<file path="config.mk">
export PLATFORM = ihp-sg13g2
export DESIGN_NAME = lc3b_regfile_sb_flat
export DESIGN_NICKNAME = d
export VERILOG_FILES = /design/src/rtl/lc3b_regfile_sb_if.sv /design/src/rtl/lc3b_regfile_sb.sv /design/src/flat_wrapper.sv
export SDC_FILE = /design/constraint.sdc
export NUM_CORES = 1
export LEC_CHECK = 0
export ABC_AREA = 1
export ABC_CLOCK_PERIOD_IN_PS = 2200
export BUFFER_PORTS_ARGS = -buffer_cell sg13g2_buf_2
export CORE_MARGIN = 22
export CORE_UTILIZATION = 50
export CTS_CLUSTER_DIAMETER = 60
export DETAILED_ROUTE_END_ITERATION = 8
export PLACE_DENSITY = 0.66
export SYNTH_ARGS = -nofsm -noshare
export SYNTH_HDL_FRONTEND = slang
export SYNTH_SLANG_ARGS = --single-unit
</file>
<file path="constraint.sdc">
create_clock -name clk -period 2.2 [get_ports clk]
set_input_delay 0.44 -clock clk [delete_from_list [all_inputs] [get_ports clk]]
set_output_delay 0.44 -clock clk [all_outputs]
set_load 0.03 [all_outputs]
</file>
<file path="src/rtl/lc3b_regfile_sb_if.sv">
// LC-3b register file bus: SR-stage writeback, decode read ports,
// decode issue reservations and scoreboard status.
// master = SR/decode side, slave = register file.
interface lc3b_regfile_sb_if #(
  parameter int DW = 16
);
  logic          v_sr_ld_reg;
  logic [2:0]    sr_drid;
  logic [DW-1:0] sr_reg_data;
  logic          v_sr_ld_cc;
  logic [2:0]    sr_cc_data;
  logic [2:0]    de_sr1id;
  logic [2:0]    de_sr2id;
  logic [DW-1:0] de_sr1;
  logic [DW-1:0] de_sr2;
  logic [2:0]    de_cc;
  logic          de_issue;
  logic          de_issue_ld_reg;
  logic [2:0]    de_issue_drid;
  logic          de_issue_ld_cc;
  logic          de_sr1_busy;
  logic          de_sr2_busy;
  logic          de_cc_busy;
  logic          de_drid_full;
  logic          de_cc_full;
  logic          sb_err;

  modport master (
    output v_sr_ld_reg, sr_drid, sr_reg_data, v_sr_ld_cc, sr_cc_data,
    output de_sr1id, de_sr2id, de_issue, de_issue_ld_reg, de_issue_drid, de_issue_ld_cc,
    input  de_sr1, de_sr2, de_cc, de_sr1_busy, de_sr2_busy, de_cc_busy,
    input  de_drid_full, de_cc_full, sb_err
  );

  modport slave (
    input  v_sr_ld_reg, sr_drid, sr_reg_data, v_sr_ld_cc, sr_cc_data,
    input  de_sr1id, de_sr2id, de_issue, de_issue_ld_reg, de_issue_drid, de_issue_ld_cc,
    output de_sr1, de_sr2, de_cc, de_sr1_busy, de_sr2_busy, de_cc_busy,
    output de_drid_full, de_cc_full, sb_err
  );
endinterface

</file>
<file path="src/rtl/lc3b_regfile_sb.sv">
// LC-3b architectural register file (R0-R7 + NZP) with a pending-write
// scoreboard for RAW hazard detection in decode.
// Optional macro RF_BYPASS_EN: same-cycle write-through of SR writeback
// data to the read ports / CC, and busy drops in the final-retire cycle.
module lc3b_regfile_sb #(
  parameter int          DW       = 16,
  parameter int          PEND_W   = 2,
  parameter logic [2:0]  RESET_CC = 3'b010
) (
  input  logic                clk,
  input  logic                rst_n,
  lc3b_regfile_sb_if.slave    bus
);

  localparam logic [PEND_W-1:0] PEND_MAX = '1;
  localparam int                CC_IDX   = 8;

  logic [DW-1:0]     r_regs [8];
  logic [2:0]        r_cc;
  logic [PEND_W-1:0] r_pend [9];
  logic              r_sbErr;

  logic [8:0]        w_inc;
  logic [8:0]        w_dec;
  logic [8:0]        w_busy;
  logic [PEND_W-1:0] w_pendNext [9];
  logic              w_errSet;

  // Decode which scoreboard entries are being reserved (issue) and retired (SR write)
  always_comb begin
    w_inc = '0;
    w_dec = '0;
    for (int t = 0; t < 8; t++) begin
      w_inc[t] = bus.de_issue && bus.de_issue_ld_reg && (bus.de_issue_drid == 3'(t));
      w_dec[t] = bus.v_sr_ld_reg && (bus.sr_drid == 3'(t));
    end
    w_inc[CC_IDX] = bus.de_issue && bus.de_issue_ld_cc;
    w_dec[CC_IDX] = bus.v_sr_ld_cc;
  end

  // Next pending counts; saturate at MAX and floor at 0, flagging either as an error
  always_comb begin
    w_errSet = 1'b0;
    for (int t = 0; t < 9; t++) begin
      w_pendNext[t] = r_pend[t];
      if (w_inc[t] && !w_dec[t]) begin
        if (r_pend[t] == PEND_MAX) w_errSet = 1'b1;
        else                       w_pendNext[t] = r_pend[t] + PEND_W'(1);
      end else if (w_dec[t] && !w_inc[t]) begin
        if (r_pend[t] == '0) w_errSet = 1'b1;
        else                 w_pendNext[t] = r_pend[t] - PEND_W'(1);
      end
    end
  end

  // Scoreboard counters and sticky error flag
  always_ff @(posedge clk or negedge rst_n) begin
    if (!rst_n) begin
      for (int t = 0; t < 9; t++) r_pend[t] <= '0;
      r_sbErr <= 1'b0;
    end else begin
      for (int t = 0; t < 9; t++) r_pend[t] <= w_pendNext[t];
      if (w_errSet) r_sbErr <= 1'b1;
    end
  end

  // Architectural registers and condition codes, written by the SR stage
  always_ff @(posedge clk or negedge rst_n) begin
    if (!rst_n) begin
      for (int r = 0; r < 8; r++) r_regs[r] <= '0;
      r_cc <= RESET_CC;
    end else begin
      if (bus.v_sr_ld_reg) r_regs[bus.sr_drid] <= bus.sr_reg_data;
      if (bus.v_sr_ld_cc)  r_cc <= bus.sr_cc_data;
    end
  end

`ifdef RF_BYPASS_EN
  // Busy, except when the last outstanding writer retires this cycle (its data is forwarded)
  always_comb begin
    w_busy = '0;
    for (int t = 0; t < 9; t++)
      w_busy[t] = (r_pend[t] != '0) && !(w_dec[t] && (r_pend[t] == PEND_W'(1)));
  end

  assign bus.de_sr1 = (bus.v_sr_ld_reg && (bus.sr_drid == bus.de_sr1id)) ? bus.sr_reg_data
                                                                           : r_regs[bus.de_sr1id];
  assign bus.de_sr2 = (bus.v_sr_ld_reg && (bus.sr_drid == bus.de_sr2id)) ? bus.sr_reg_data
                                                                           : r_regs[bus.de_sr2id];
  assign bus.de_cc  = bus.v_sr_ld_cc ? bus.sr_cc_data : r_cc;
`else
  // Busy whenever any writer is still outstanding
  always_comb begin
    w_busy = '0;
    for (int t = 0; t < 9; t++)
      w_busy[t] = (r_pend[t] != '0);
  end

  assign bus.de_sr1 = r_regs[bus.de_sr1id];
  assign bus.de_sr2 = r_regs[bus.de_sr2id];
  assign bus.de_cc  = r_cc;
`endif

  assign bus.de_sr1_busy  = w_busy[bus.de_sr1id];
  assign bus.de_sr2_busy  = w_busy[bus.de_sr2id];
  assign bus.de_cc_busy   = w_busy[CC_IDX];
  assign bus.de_drid_full = (r_pend[bus.de_issue_drid] == PEND_MAX);
  assign bus.de_cc_full   = (r_pend[CC_IDX] == PEND_MAX);
  assign bus.sb_err       = r_sbErr;

endmodule

</file>
<file path="src/flat_wrapper.sv">
// flat-port wrapper written by rule: the top's interface ports become plain ports
module lc3b_regfile_sb_flat 
#(
  parameter int          DW       = 16,
  parameter int          PEND_W   = 2,
  parameter logic [2:0]  RESET_CC = 3'b010
)
  (clk, rst_n, bus_v_sr_ld_reg, bus_sr_drid, bus_sr_reg_data, bus_v_sr_ld_cc, bus_sr_cc_data, bus_de_sr1id, bus_de_sr2id, bus_de_issue, bus_de_issue_ld_reg, bus_de_issue_drid, bus_de_issue_ld_cc, bus_de_sr1, bus_de_sr2, bus_de_cc, bus_de_sr1_busy, bus_de_sr2_busy, bus_de_cc_busy, bus_de_drid_full, bus_de_cc_full, bus_sb_err);
  lc3b_regfile_sb_if #(.DW(DW)) bus_i ();
  input  logic clk;
  input  logic rst_n;
  input wire logic [$bits(bus_i.v_sr_ld_reg)-1:0] bus_v_sr_ld_reg;
  input wire logic [$bits(bus_i.sr_drid)-1:0] bus_sr_drid;
  input wire logic [$bits(bus_i.sr_reg_data)-1:0] bus_sr_reg_data;
  input wire logic [$bits(bus_i.v_sr_ld_cc)-1:0] bus_v_sr_ld_cc;
  input wire logic [$bits(bus_i.sr_cc_data)-1:0] bus_sr_cc_data;
  input wire logic [$bits(bus_i.de_sr1id)-1:0] bus_de_sr1id;
  input wire logic [$bits(bus_i.de_sr2id)-1:0] bus_de_sr2id;
  input wire logic [$bits(bus_i.de_issue)-1:0] bus_de_issue;
  input wire logic [$bits(bus_i.de_issue_ld_reg)-1:0] bus_de_issue_ld_reg;
  input wire logic [$bits(bus_i.de_issue_drid)-1:0] bus_de_issue_drid;
  input wire logic [$bits(bus_i.de_issue_ld_cc)-1:0] bus_de_issue_ld_cc;
  output wire logic [$bits(bus_i.de_sr1)-1:0] bus_de_sr1;
  output wire logic [$bits(bus_i.de_sr2)-1:0] bus_de_sr2;
  output wire logic [$bits(bus_i.de_cc)-1:0] bus_de_cc;
  output wire logic [$bits(bus_i.de_sr1_busy)-1:0] bus_de_sr1_busy;
  output wire logic [$bits(bus_i.de_sr2_busy)-1:0] bus_de_sr2_busy;
  output wire logic [$bits(bus_i.de_cc_busy)-1:0] bus_de_cc_busy;
  output wire logic [$bits(bus_i.de_drid_full)-1:0] bus_de_drid_full;
  output wire logic [$bits(bus_i.de_cc_full)-1:0] bus_de_cc_full;
  output wire logic [$bits(bus_i.sb_err)-1:0] bus_sb_err;
  assign bus_i.v_sr_ld_reg = bus_v_sr_ld_reg;
  assign bus_i.sr_drid = bus_sr_drid;
  assign bus_i.sr_reg_data = bus_sr_reg_data;
  assign bus_i.v_sr_ld_cc = bus_v_sr_ld_cc;
  assign bus_i.sr_cc_data = bus_sr_cc_data;
  assign bus_i.de_sr1id = bus_de_sr1id;
  assign bus_i.de_sr2id = bus_de_sr2id;
  assign bus_i.de_issue = bus_de_issue;
  assign bus_i.de_issue_ld_reg = bus_de_issue_ld_reg;
  assign bus_i.de_issue_drid = bus_de_issue_drid;
  assign bus_i.de_issue_ld_cc = bus_de_issue_ld_cc;
  assign bus_de_sr1 = bus_i.de_sr1;
  assign bus_de_sr2 = bus_i.de_sr2;
  assign bus_de_cc = bus_i.de_cc;
  assign bus_de_sr1_busy = bus_i.de_sr1_busy;
  assign bus_de_sr2_busy = bus_i.de_sr2_busy;
  assign bus_de_cc_busy = bus_i.de_cc_busy;
  assign bus_de_drid_full = bus_i.de_drid_full;
  assign bus_de_cc_full = bus_i.de_cc_full;
  assign bus_sb_err = bus_i.sb_err;
  lc3b_regfile_sb #(.DW(DW), .PEND_W(PEND_W), .RESET_CC(RESET_CC)) u_core (.clk(clk), .rst_n(rst_n), .bus(bus_i));
endmodule
</file>
==> results of run 1 <==
synth_stat cells, types with 13 or more instances:
library cell  number
inv_1            111
a22oi_1           76
dfrbpq_1         150
buf_1             39
nand3_1           13
nand2b_1          35
nor2_2            17
buf_2             38
o21ai_1          215
a21oi_1          142
nand2_1          209
nor2_1            55
cell families (layout without fill, tap and decap cells):
group           Yosys count  count (layout)
compound gates          433             433
simple gates            349             349
buf+inv                 203             415
flops                   150             150
xor+xnor                  9               9
mux                       2               2
metrics by stage:
step / cell area (µm²) / utilization [%] / setup WS (ns) / power (mW)
2_1_floorplan: 15700 / - / 0.640 / 5.62
3_3_place_gp: 16900 / 54.9 / 0.327 / 6.10
3_5_place_dp: 16900 / 55.0 / 0.304 / 6.13
4_1_cts: 18500 / 60.0 / 0.297 / 9.28
5_1_grt: 18500 / 60.0 / 0.171 / 9.65
6_report: 18500 / 60.0 / 0.278 / 9.29
power breakdown:
group	total, mW	switching (mW)	internal (mW)
combinational	1.43	0.909	0.525
clock	3.15	0.985	2.17
sequential	4.70	0.270	4.43
total	9.29	2.16	7.12
metal layers:
| metal | vias up | share of wire, % | GRT usage, % |
|---|---|---|---|
| Metal2 | 4003 | 49 | 23.7 |
| Metal4 | 2 | 3.3 | 0 |
| Metal5 | - | 0.030 | 0 |
| Metal3 | 256 | 48 | 16.9 |
| Metal1 | 4379 | - | - |
worst paths after layout:
check	startpoint	end	slack, ns
worst max-delay path	bus_de_sr2id[2]	bus_de_sr2[7]	0.28
worst min-delay path	bus_sr_cc_data[1]	u_core.bus.de_cc[1]	0.20
worst max register to register	u_core.r_pend[6]	u_core.bus.sb_err	1.32
worst min register to register	u_core.r_regs[105]	u_core.r_regs[105]	0.29
max in group asynchronous	rst_n	u_core.r_regs[51]	1.22
min in group asynchronous	rst_n	u_core.r_regs[95]	0.43
critical path, stage by stage:
cell and delay, ns:
buf_2 0.11, buf_2 0.15, buf_2 0.15, buf_1 0.18, nand2_1 0.08, o21ai_1 0.05
a21oi_1 0.08, a22oi_1 0.09, buf_2 0.14
final cells by class:
type	count	area, µm²
multi-input cells	793	6980
flip-flops and latches	150	7350
clock buffers	49	1500
inverters	118	659
fillers	1683	12300
repair buffers	238	1940
clock inverters	10	54.4
flip-flops by register name (all words and copies together), names as in the netlist:
| register | flops |
|---|---|
| u_core.r_regs | 128 |
| u_core.r_pend | 18 |
| u_core.bus.de_cc | 3 |
| u_core.bus.sb_err | 1 |
==> metrics.csv, run 1 <==
metric;value;unit
dr.pass1.iters;4;
setup_viol;0;
synthMuxAreaShare;0.231;%
grt_usage;9.97;%
die-area;49000;µm²
grt_max_degree;17;
viasPerCell;6.36;
worst_ep_arrival_time;1.48;ns
hold_path.class;in2reg;
area.growth.synth_to_final;17.5;%
clockBufferDepth;3;
synth-simple-area-share;17.5;%
avgSynthCellArea;13.7;µm²
final_common_cell;o21ai_1;
worst_slew_pin_slew;0.314;ns
cp-start-kind;input pin;
netlist_instances;1146;
wl;36.6;mm
hold_buffers;0;
finalHoldViolCount;0;
numCtsBuffers;49;
core-area;30800;µm²
max-vdd-ir-drop;0.00992;V
io_buffers;78;
critPathKind;in2out;
wl_per_cell;26.9;µm
fin_hold_ws;0.204;ns
drive_gt1_share;12.8;%
die_w;221;µm
max_slew_margin;87.5;%
cap_violations;0;
clkTransAtPathRegs;0.02;ns
vias;8640;
status;finished, violations left;
power_density;502;nW/µm²
synth-xor-area-share;0.831;%
drv_fanout;1;
end_kind;output pin;
final.min_clock_period;1.92;ns
required;1.76;ns
core.rowCount;46;
grt_pass1_wl;56.3;mm
yosysSeqAreaShare;46.7;%
antenna_cells;0;
rsz0062_at_grt;no;
synth-main-ff-cell;dfrbpq_1;
ys_ff_latch;150;
layout_common_cells;o21ai_1 (215), nand2_1 (209), dfrbpq_1 (150);
fin_crit_sh;87.4;%
rr_worst_depth;6;
grt.overflow.total;0;
wl_metal3;17.5;mm
violations;max-fanout violations;
synth_compound_area_share;25.8;%
gp_congestion;0.496;
postRouteAntennaNets;0;
skew;0.00459;ns
netlist_top_cells_area;dfrbpq_1 (47%), o21ai_1 (12%), nand2_1 (9.6%);
synth_nets;1184;
wl_metal2;17.8;mm
io_pins;79;
p_leak;880;nW
path_max_fanout;8;
yosysTopAreaCell;dfrbpq_1;
cts-root-buf;buf_8;
synth_comb_area_leader;compound AO/OA/AOI/OAI gates;
die_height;221;µm
cts_tree;built;
final_cell_count_no_fill;1358;
dp_cells;1299;
antenna_found_initial;0;
max_freq;0.520;GHz
fin_tns_setup;0;ns
nets;1388;
grt_pass1_vias;8443;
holdPathStages;2;
nWellTaps;0;
remaining_drc_errors;0;
clkLatencyLatePin;0.37;ns
wl_metal4;1.21;mm
ys_types;25;
yosys_warnings;1;
initial_core_util;51.1;%
synth_top_area_share;46.7;%
post-cts-setup-buffers;0;
post_cts_resized;0;
cts_htree_levels;5;
slew_viol_final;0;
synth_area;15700;µm²
clock_sinks;150;
drtIter0Drc;460;
dp_hpwl;28.3;mm
No activity file was read; power rests on OpenSTA's default activity.
==> run 2: changes to the inputs <==
--- a/config.mk
+++ b/config.mk
@@ -5,14 +5,13 @@
 export SDC_FILE = /design/constraint.sdc
 export NUM_CORES = 1
 export LEC_CHECK = 0
-export ABC_AREA = 1
-export ABC_CLOCK_PERIOD_IN_PS = 2200
+export ABC_CLOCK_PERIOD_IN_PS = 1720
 export BUFFER_PORTS_ARGS = -buffer_cell sg13g2_buf_2
 export CORE_MARGIN = 22
 export CORE_UTILIZATION = 50
 export CTS_CLUSTER_DIAMETER = 60
 export DETAILED_ROUTE_END_ITERATION = 8
-export PLACE_DENSITY = 0.66
+export PLACE_DENSITY = 0.69
 export SYNTH_ARGS = -nofsm -noshare
 export SYNTH_HDL_FRONTEND = slang
 export SYNTH_SLANG_ARGS = --single-unit
==> constraint.sdc (replaced) <==
create_clock -name clk -period 1.72 [get_ports clk]
set_input_delay 0.344 -clock clk [delete_from_list [all_inputs] [get_ports clk]]
set_output_delay 0.344 -clock clk [all_outputs]
set_load 0.03 [all_outputs]
==> run 2 against run 1 <==
Critical path depth down 4. Combinational power up 32%. Largest power group unchanged. Core utilization down 0.064 points. Synthesized area down 3.5%. The flow still finishes with violations (max-fanout violations). Wire length down 18%. First-iteration DRC count down 45%.
==> metrics.csv, run 2 <==
metric;value;unit;change
status;finished, violations left;;
violations;max-fanout violations;;
rr_worst_depth;4;;-2
nWellTaps;0;;unchanged
rsz0062_at_grt;no;;
fin_hold_ws;0.106;ns;-0.0977 ns
cts-root-buf;buf_8;;
antenna_cells;0;;unchanged
die_height;218;µm;-1.4%
clkLatencyLatePin;0.37;ns;about the same
r2r-end;u_core.bus.sb_err;;
core.rowCount;45;;-2.2%
min_from;bus_sr_cc_data[1];;
grt_pass1_vias;6074;;-28%
max_slew_margin;87.2;%;-0.23 points
max-vdd-ir-drop;0.00521;V;-47%
grt_usage;8.58;%;-1.4 points
dp_cells;722;;-44%
grt.overflow.total;0;;unchanged
synth_compound_area_share;3.06;%;-23 points
slowest_delay;0.25;ns;+0.07 ns
regMostFlops;u_core.r_regs;;
vias;5630;;-35%
drive_gt1_share;21.5;%;+8.7 points
multiInputGateArea;7130;µm²;+2.2%
max_freq;0.629;GHz;
pre_cts_ws;0.167;ns;-0.137 ns
numCtsBuffers;49;;unchanged
clock_sinks;150;;unchanged
cts_htree_levels;5;;unchanged
core-area;29600;µm²;-4.0%
path_max_fanout;7;;-1
critPathTopFamily;flip-flops;;
post-cts-setup-buffers;0;;unchanged
yosys.cell_count.top_type;mux2_1;;
synthMuxAreaShare;37.5;%;+37 points
slew_viol_final;0;;unchanged
final.min_clock_period;1.59;ns;
grt_max_degree;17;;unchanged
worst_ep_arrival_time;1.24;ns;-0.24 ns
dr.pass1.iters;4;;unchanged
wl;30.2;mm;-18%
synth-xor-area-share;0;%;-0.83 points
hold_buffers;0;;unchanged
netlist_top_cells_area;dfrbpq_1 (48%), mux2_1 (20%), mux4_1 (18%);;
yosysTopAreaCell;dfrbpq_1;;
final_common_cell;mux2_1;;
synthTopCellsByCount;mux2_1 (167), dfrbpq_1 (150), mux4_1 (70), buf_1 (41), nor2_1 (22);;
ys_ff_latch;150;;unchanged
path_cells;nand2_1 -> mux4_1 -> or2_1 -> o21ai_1 -> buf_2;;
synth_area;15200;µm²;-3.5%
finalHoldViolCount;0;;unchanged
ys_types;30;;+20%
area.growth.synth_to_final;16.7;%;
setup_viol;0;;unchanged
io_buffers;78;;unchanged
holdPathStages;2;;unchanged
synth-simple-area-share;6.41;%;-11 points
p_leak;890;nW;+1.1%
setup_ws;0.131;ns;-0.147 ns
synth_top_area_share;48.4;%;+1.7 points
cp-start-kind;flop;;
filler_cell_count;1405;;-17%
avgSynthCellArea;24.2;µm²;+76%
crit_cells;5;;-4
initial_core_util;51.4;%;+0.30 points
post_cts_resized;0;;unchanged
clkTransAtPathRegs;0.03;ns;about the same
fin_crit_sh;92.4;%;
remaining_drc_errors;0;;unchanged
regArea;7350;µm²;unchanged
synth_nets;666;;-44%
drtIter0Drc;255;;-45%
netlist_instances;628;;-45%
grt_pass1_wl;46.6;mm;-17%
worst_slew_pin_slew;0.320;ns;+0.00566 ns
postRouteAntennaNets;0;;unchanged
crit_buf_inv;1;;-4
reg2reg_from;u_core.r_pend[14];;
critical-path-slowest-cell;dfrbpq_1;;
synth_comb_area_leader;multiplexers;;
largest_register_ff_count;128;;unchanged
required;1.38;ns;-0.38 ns
rrSetupSlack;0.79;ns;-0.53 ns
layout_common_cells;mux2_1 (167), dfrbpq_1 (150), buf_2 (94);;
cap_violations;0;;unchanged
min_to;u_core.bus.de_cc[1];;
hold_path.class;in2reg;;
yosys_warnings;1;;unchanged
gp_congestion;0.533;;+7.6%
drv_fanout;1;;unchanged
clockBufferDepth;3;;unchanged
die_w;218;µm;-1.4%
io_pins;79;;unchanged
yosysSeqAreaShare;48.4;%;+1.7 points
end_kind;output pin;;
critPathKind;reg2out;;
synth-main-ff-cell;dfrbpq_1;;
power_density;675;nW/µm²;+34%
placed_area;16200;µm²;-4.5%
skew;0.00361;ns;-0.000984 ns
final_cell_count_no_fill;781;;-42%
fin_tns_setup;0;ns;unchanged
cts_tree;built;;
final_area;17700;µm²;-4.1%
die-area;47600;µm²;-2.8%
viasPerCell;7.21;;+13%
dp_hpwl;22.5;mm;-20%
antenna_found_initial;0;;unchanged
nets;811;;-42%
wl_per_cell;38.6;µm;+43%
[run 2: cell families (layout without fill, tap and decap cells)]
kind of cell / count (synthesis) / in the layout
simple gates: 109 / 109
mux: 237 / 237
compound gates: 48 / 48
flops: 150 / 150
buf+inv: 84 / 237
[run 2: power breakdown]
part	internal [mW]	total, mW	switching (mW)
registers	5.64	6.07	0.432
logic	1.06	1.89	0.830
clock network	2.77	4.01	1.23
[run 2: metal layers]
metal   wire length, µm  vias up  GRT usage, %
Metal1                -     2836             -
Metal2            16300     2687          21.9
Metal3            13400      107          13.4
Metal4              480        0             0
Metal5                0        -             0
[run 2: how the worst max path moves through the flow]
stage                     start               end  slack (ns)
2_1_floorplan   bus_de_sr1id[2]     bus_de_sr1[0]        0.20
3_3_place_gp    bus_de_sr1id[2]     bus_de_sr1[8]        0.19
3_5_place_dp    bus_de_sr2id[2]     bus_de_sr2[1]        0.17
4_1_cts        u_core.r_pend[3]  bus_de_drid_full        0.12
5_1_grt        u_core.r_pend[7]  bus_de_drid_full        0.04
6_report       u_core.r_pend[7]  bus_de_drid_full        0.13
[run 2: through the flow]
| stage | total power [mW] | utilization (%) |
|---|---|---|
| after floorplan | 7.34 | - |
| after global placement | 7.88 | 54.7 |
| after detailed placement | 7.98 | 54.7 |
| after CTS | 12.0 | 60.0 |
| after global routing | 12.4 | 60.0 |
| final | 12.0 | 60.0 |
[run 2: area by class of cell]
class                           instances  area share, %
Clock buffer                           49           8.49
Clock inverter                         10          0.307
Inverter                               12          0.379
Multi-Input combinational cell        394           40.3
Sequential cell                       150           41.5
Timing Repair Buffer                  166           9.09
==> run 3: changes to the inputs <==
--- a/config.mk
+++ b/config.mk
@@ -9,6 +9,7 @@
 export BUFFER_PORTS_ARGS = -buffer_cell sg13g2_buf_2
 export CORE_MARGIN = 22
 export CORE_UTILIZATION = 50
+export CTS_BUF_LIST = sg13g2_buf_16
 export CTS_CLUSTER_DIAMETER = 60
 export DETAILED_ROUTE_END_ITERATION = 8
 export PLACE_DENSITY = 0.69
==> run 3 against run 2 <==
The flow still finishes with violations (max-fanout violations). Setup slack better by 0.033 ns. Combinational power barely moved. Cell area rose by 4.1%. Sequential power about the same. Critical path type is now in2out.
==> metrics.csv, run 3 (synthesized netlist as in run 2, its figures left out) <==
metric;value;unit;change
worst_slew_pin_slew;0.317;ns;-0.00251 ns
setup_viol;0;;unchanged
cts_htree_levels;5;;unchanged
viasPerCell;7.20;;about the same
post_cts_resized;0;;unchanged
max_slew_margin;87.3;%;+0.10 points
gp_congestion;0.533;;unchanged
die_w;218;µm;unchanged
dr.max_layer_used;Metal4;;
core.rowCount;45;;unchanged
antenna_found_initial;0;;unchanged
grt_usage;8.61;%;+0.039 points
regMostFlops;u_core.r_regs;;
skew;0.00395;ns;+0.000340 ns
dp_hpwl;22.5;mm;unchanged
wl;30.4;mm;+0.93%
die-area;47600;µm²;unchanged
hold_path.class;in2reg;;
placed_area;16200;µm²;unchanged
core-area;29600;µm²;unchanged
drv_fanout;1;;unchanged
layout_common_cells;mux2_1 (167), dfrbpq_1 (150), buf_2 (94);;
nWellTaps;0;;unchanged
drive_gt1_share;21.5;%;unchanged
cts_tree;built;;
slew_viol_final;0;;unchanged
post-cts-setup-buffers;0;;unchanged
required;1.38;ns;about the same
vias;5626;;-0.071%
cts-root-buf;buf_16;;
area.growth.synth_to_final;21.4;%;
rsz0062_at_grt;no;;
grt_max_degree;17;;unchanged
wl_per_cell;39.0;µm;+0.93%
io_buffers;78;;unchanged
p_leak;873;nW;-1.9%
remaining_drc_errors;0;;unchanged
cap_violations;0;;unchanged
final.min_clock_period;1.56;ns;-0.0334 ns
die_height;218;µm;unchanged
finalHoldViolCount;0;;unchanged
final_common_cell;mux2_1;;
power_density;736;nW/µm²;+9.0%
cp-start-kind;input pin;;
max_freq;0.643;GHz;+2.1%
wl_metal3;13.5;mm;+1.1%
drtIter0Drc;281;;+10%
clock_sinks;150;;unchanged
max-vdd-ir-drop;0.00779;V;+49%
grt_pass1_wl;46.9;mm;+0.56%
path_max_fanout;8;;+1
numCtsBuffers;49;;unchanged
critical-path-slowest-cell;mux4_1;;
violations;max-fanout violations;;
hold_buffers;0;;unchanged
io_pins;79;;unchanged
clkTransAtPathRegs;0.02;ns;about the same
clkLatencyLatePin;0.29;ns;-0.08 ns
dr.pass1.iters;4;;unchanged
grt.overflow.total;0;;unchanged
nets;811;;unchanged
fin_crit_sh;90.4;%;-1.9 points
wl_metal4;410;µm;-15%
antenna_cells;0;;unchanged
status;finished, violations left;;
postRouteAntennaNets;0;;unchanged
slowest_delay;0.25;ns;about the same
grt_pass1_vias;6121;;+0.77%
cp_common_cell;buf_2;;
largest_register_ff_count;128;;unchanged
fin_tns_setup;0;ns;unchanged
critPathKind;in2out;;
end_kind;output pin;;
path_cells;buf_2 -> buf_8 -> buf_2 -> mux4_1 -> mux2_1 -> buf_2;;
wl_metal2;16.5;mm;+1.3%
initial_core_util;51.4;%;unchanged
worst_ep_arrival_time;1.21;ns;-0.03 ns
final_area;18400;µm²;+4.1%
fin_hold_ws;0.194;ns;+0.0878 ns
clockBufferDepth;3;;unchanged
## run 3: routing by layer
| metal | global-route usage (%) | up-vias |
|---|---|---|
| Metal1 | - | 2835 |
| Metal2 | 21.9 | 2710 |
| Metal3 | 13.5 | 81 |
| Metal4 | 0 | 0 |
| Metal5 | 0 | - |
## run 3: final timing paths
path | from | end | slack [ns] | depth (start not counted)
max | bus_de_sr2id[2] | bus_de_sr2[1] | 0.16 | 6
min | bus_sr_cc_data[1] | u_core.bus.de_cc[1] | 0.19 | 2
max reg2reg | u_core.r_pend[14] | u_core.bus.sb_err | 0.80 | 4
min reg2reg | u_core.bus.de_cc[1] | u_core.bus.de_cc[1] | 0.31 | 2
max in group asynchronous | rst_n | u_core.r_regs[41] | 0.90 | 3
min in group asynchronous | rst_n | u_core.r_regs[75] | 0.45 | 2
## run 3: cell type report
class,count,area (µm²)
fill,1325,11100
sequential,150,7350
multi-input combinational,394,7130
clock buffer,49,2220
timing repair buffer,166,1610
inverter,12,67.1
clock inverter,10,54.4
## run 3: through the flow
stage	power, mW	instances	worst slack [ns]	utilization [%]
after global placement	7.88	722	0.189	54.7
final	13.6	781	0.165	62.4
after CTS	13.6	781	0.163	62.4
after global routing	14.0	781	0.113	62.4
after detailed placement	7.98	722	0.167	54.7
after floorplan	7.34	628	0.203	-
## run 3: critical path, delay by kind of cell
| kind | cells | cell delay [ns] |
|---|---|---|
| buffers and inverters | 4 | 0.48 |
| muxes | 2 | 0.37 |
## run 3: where the power goes
group          switching, mW  internal [mW]
combinational          0.832           1.06
sequential             0.435           5.64
clock                   1.47           4.14
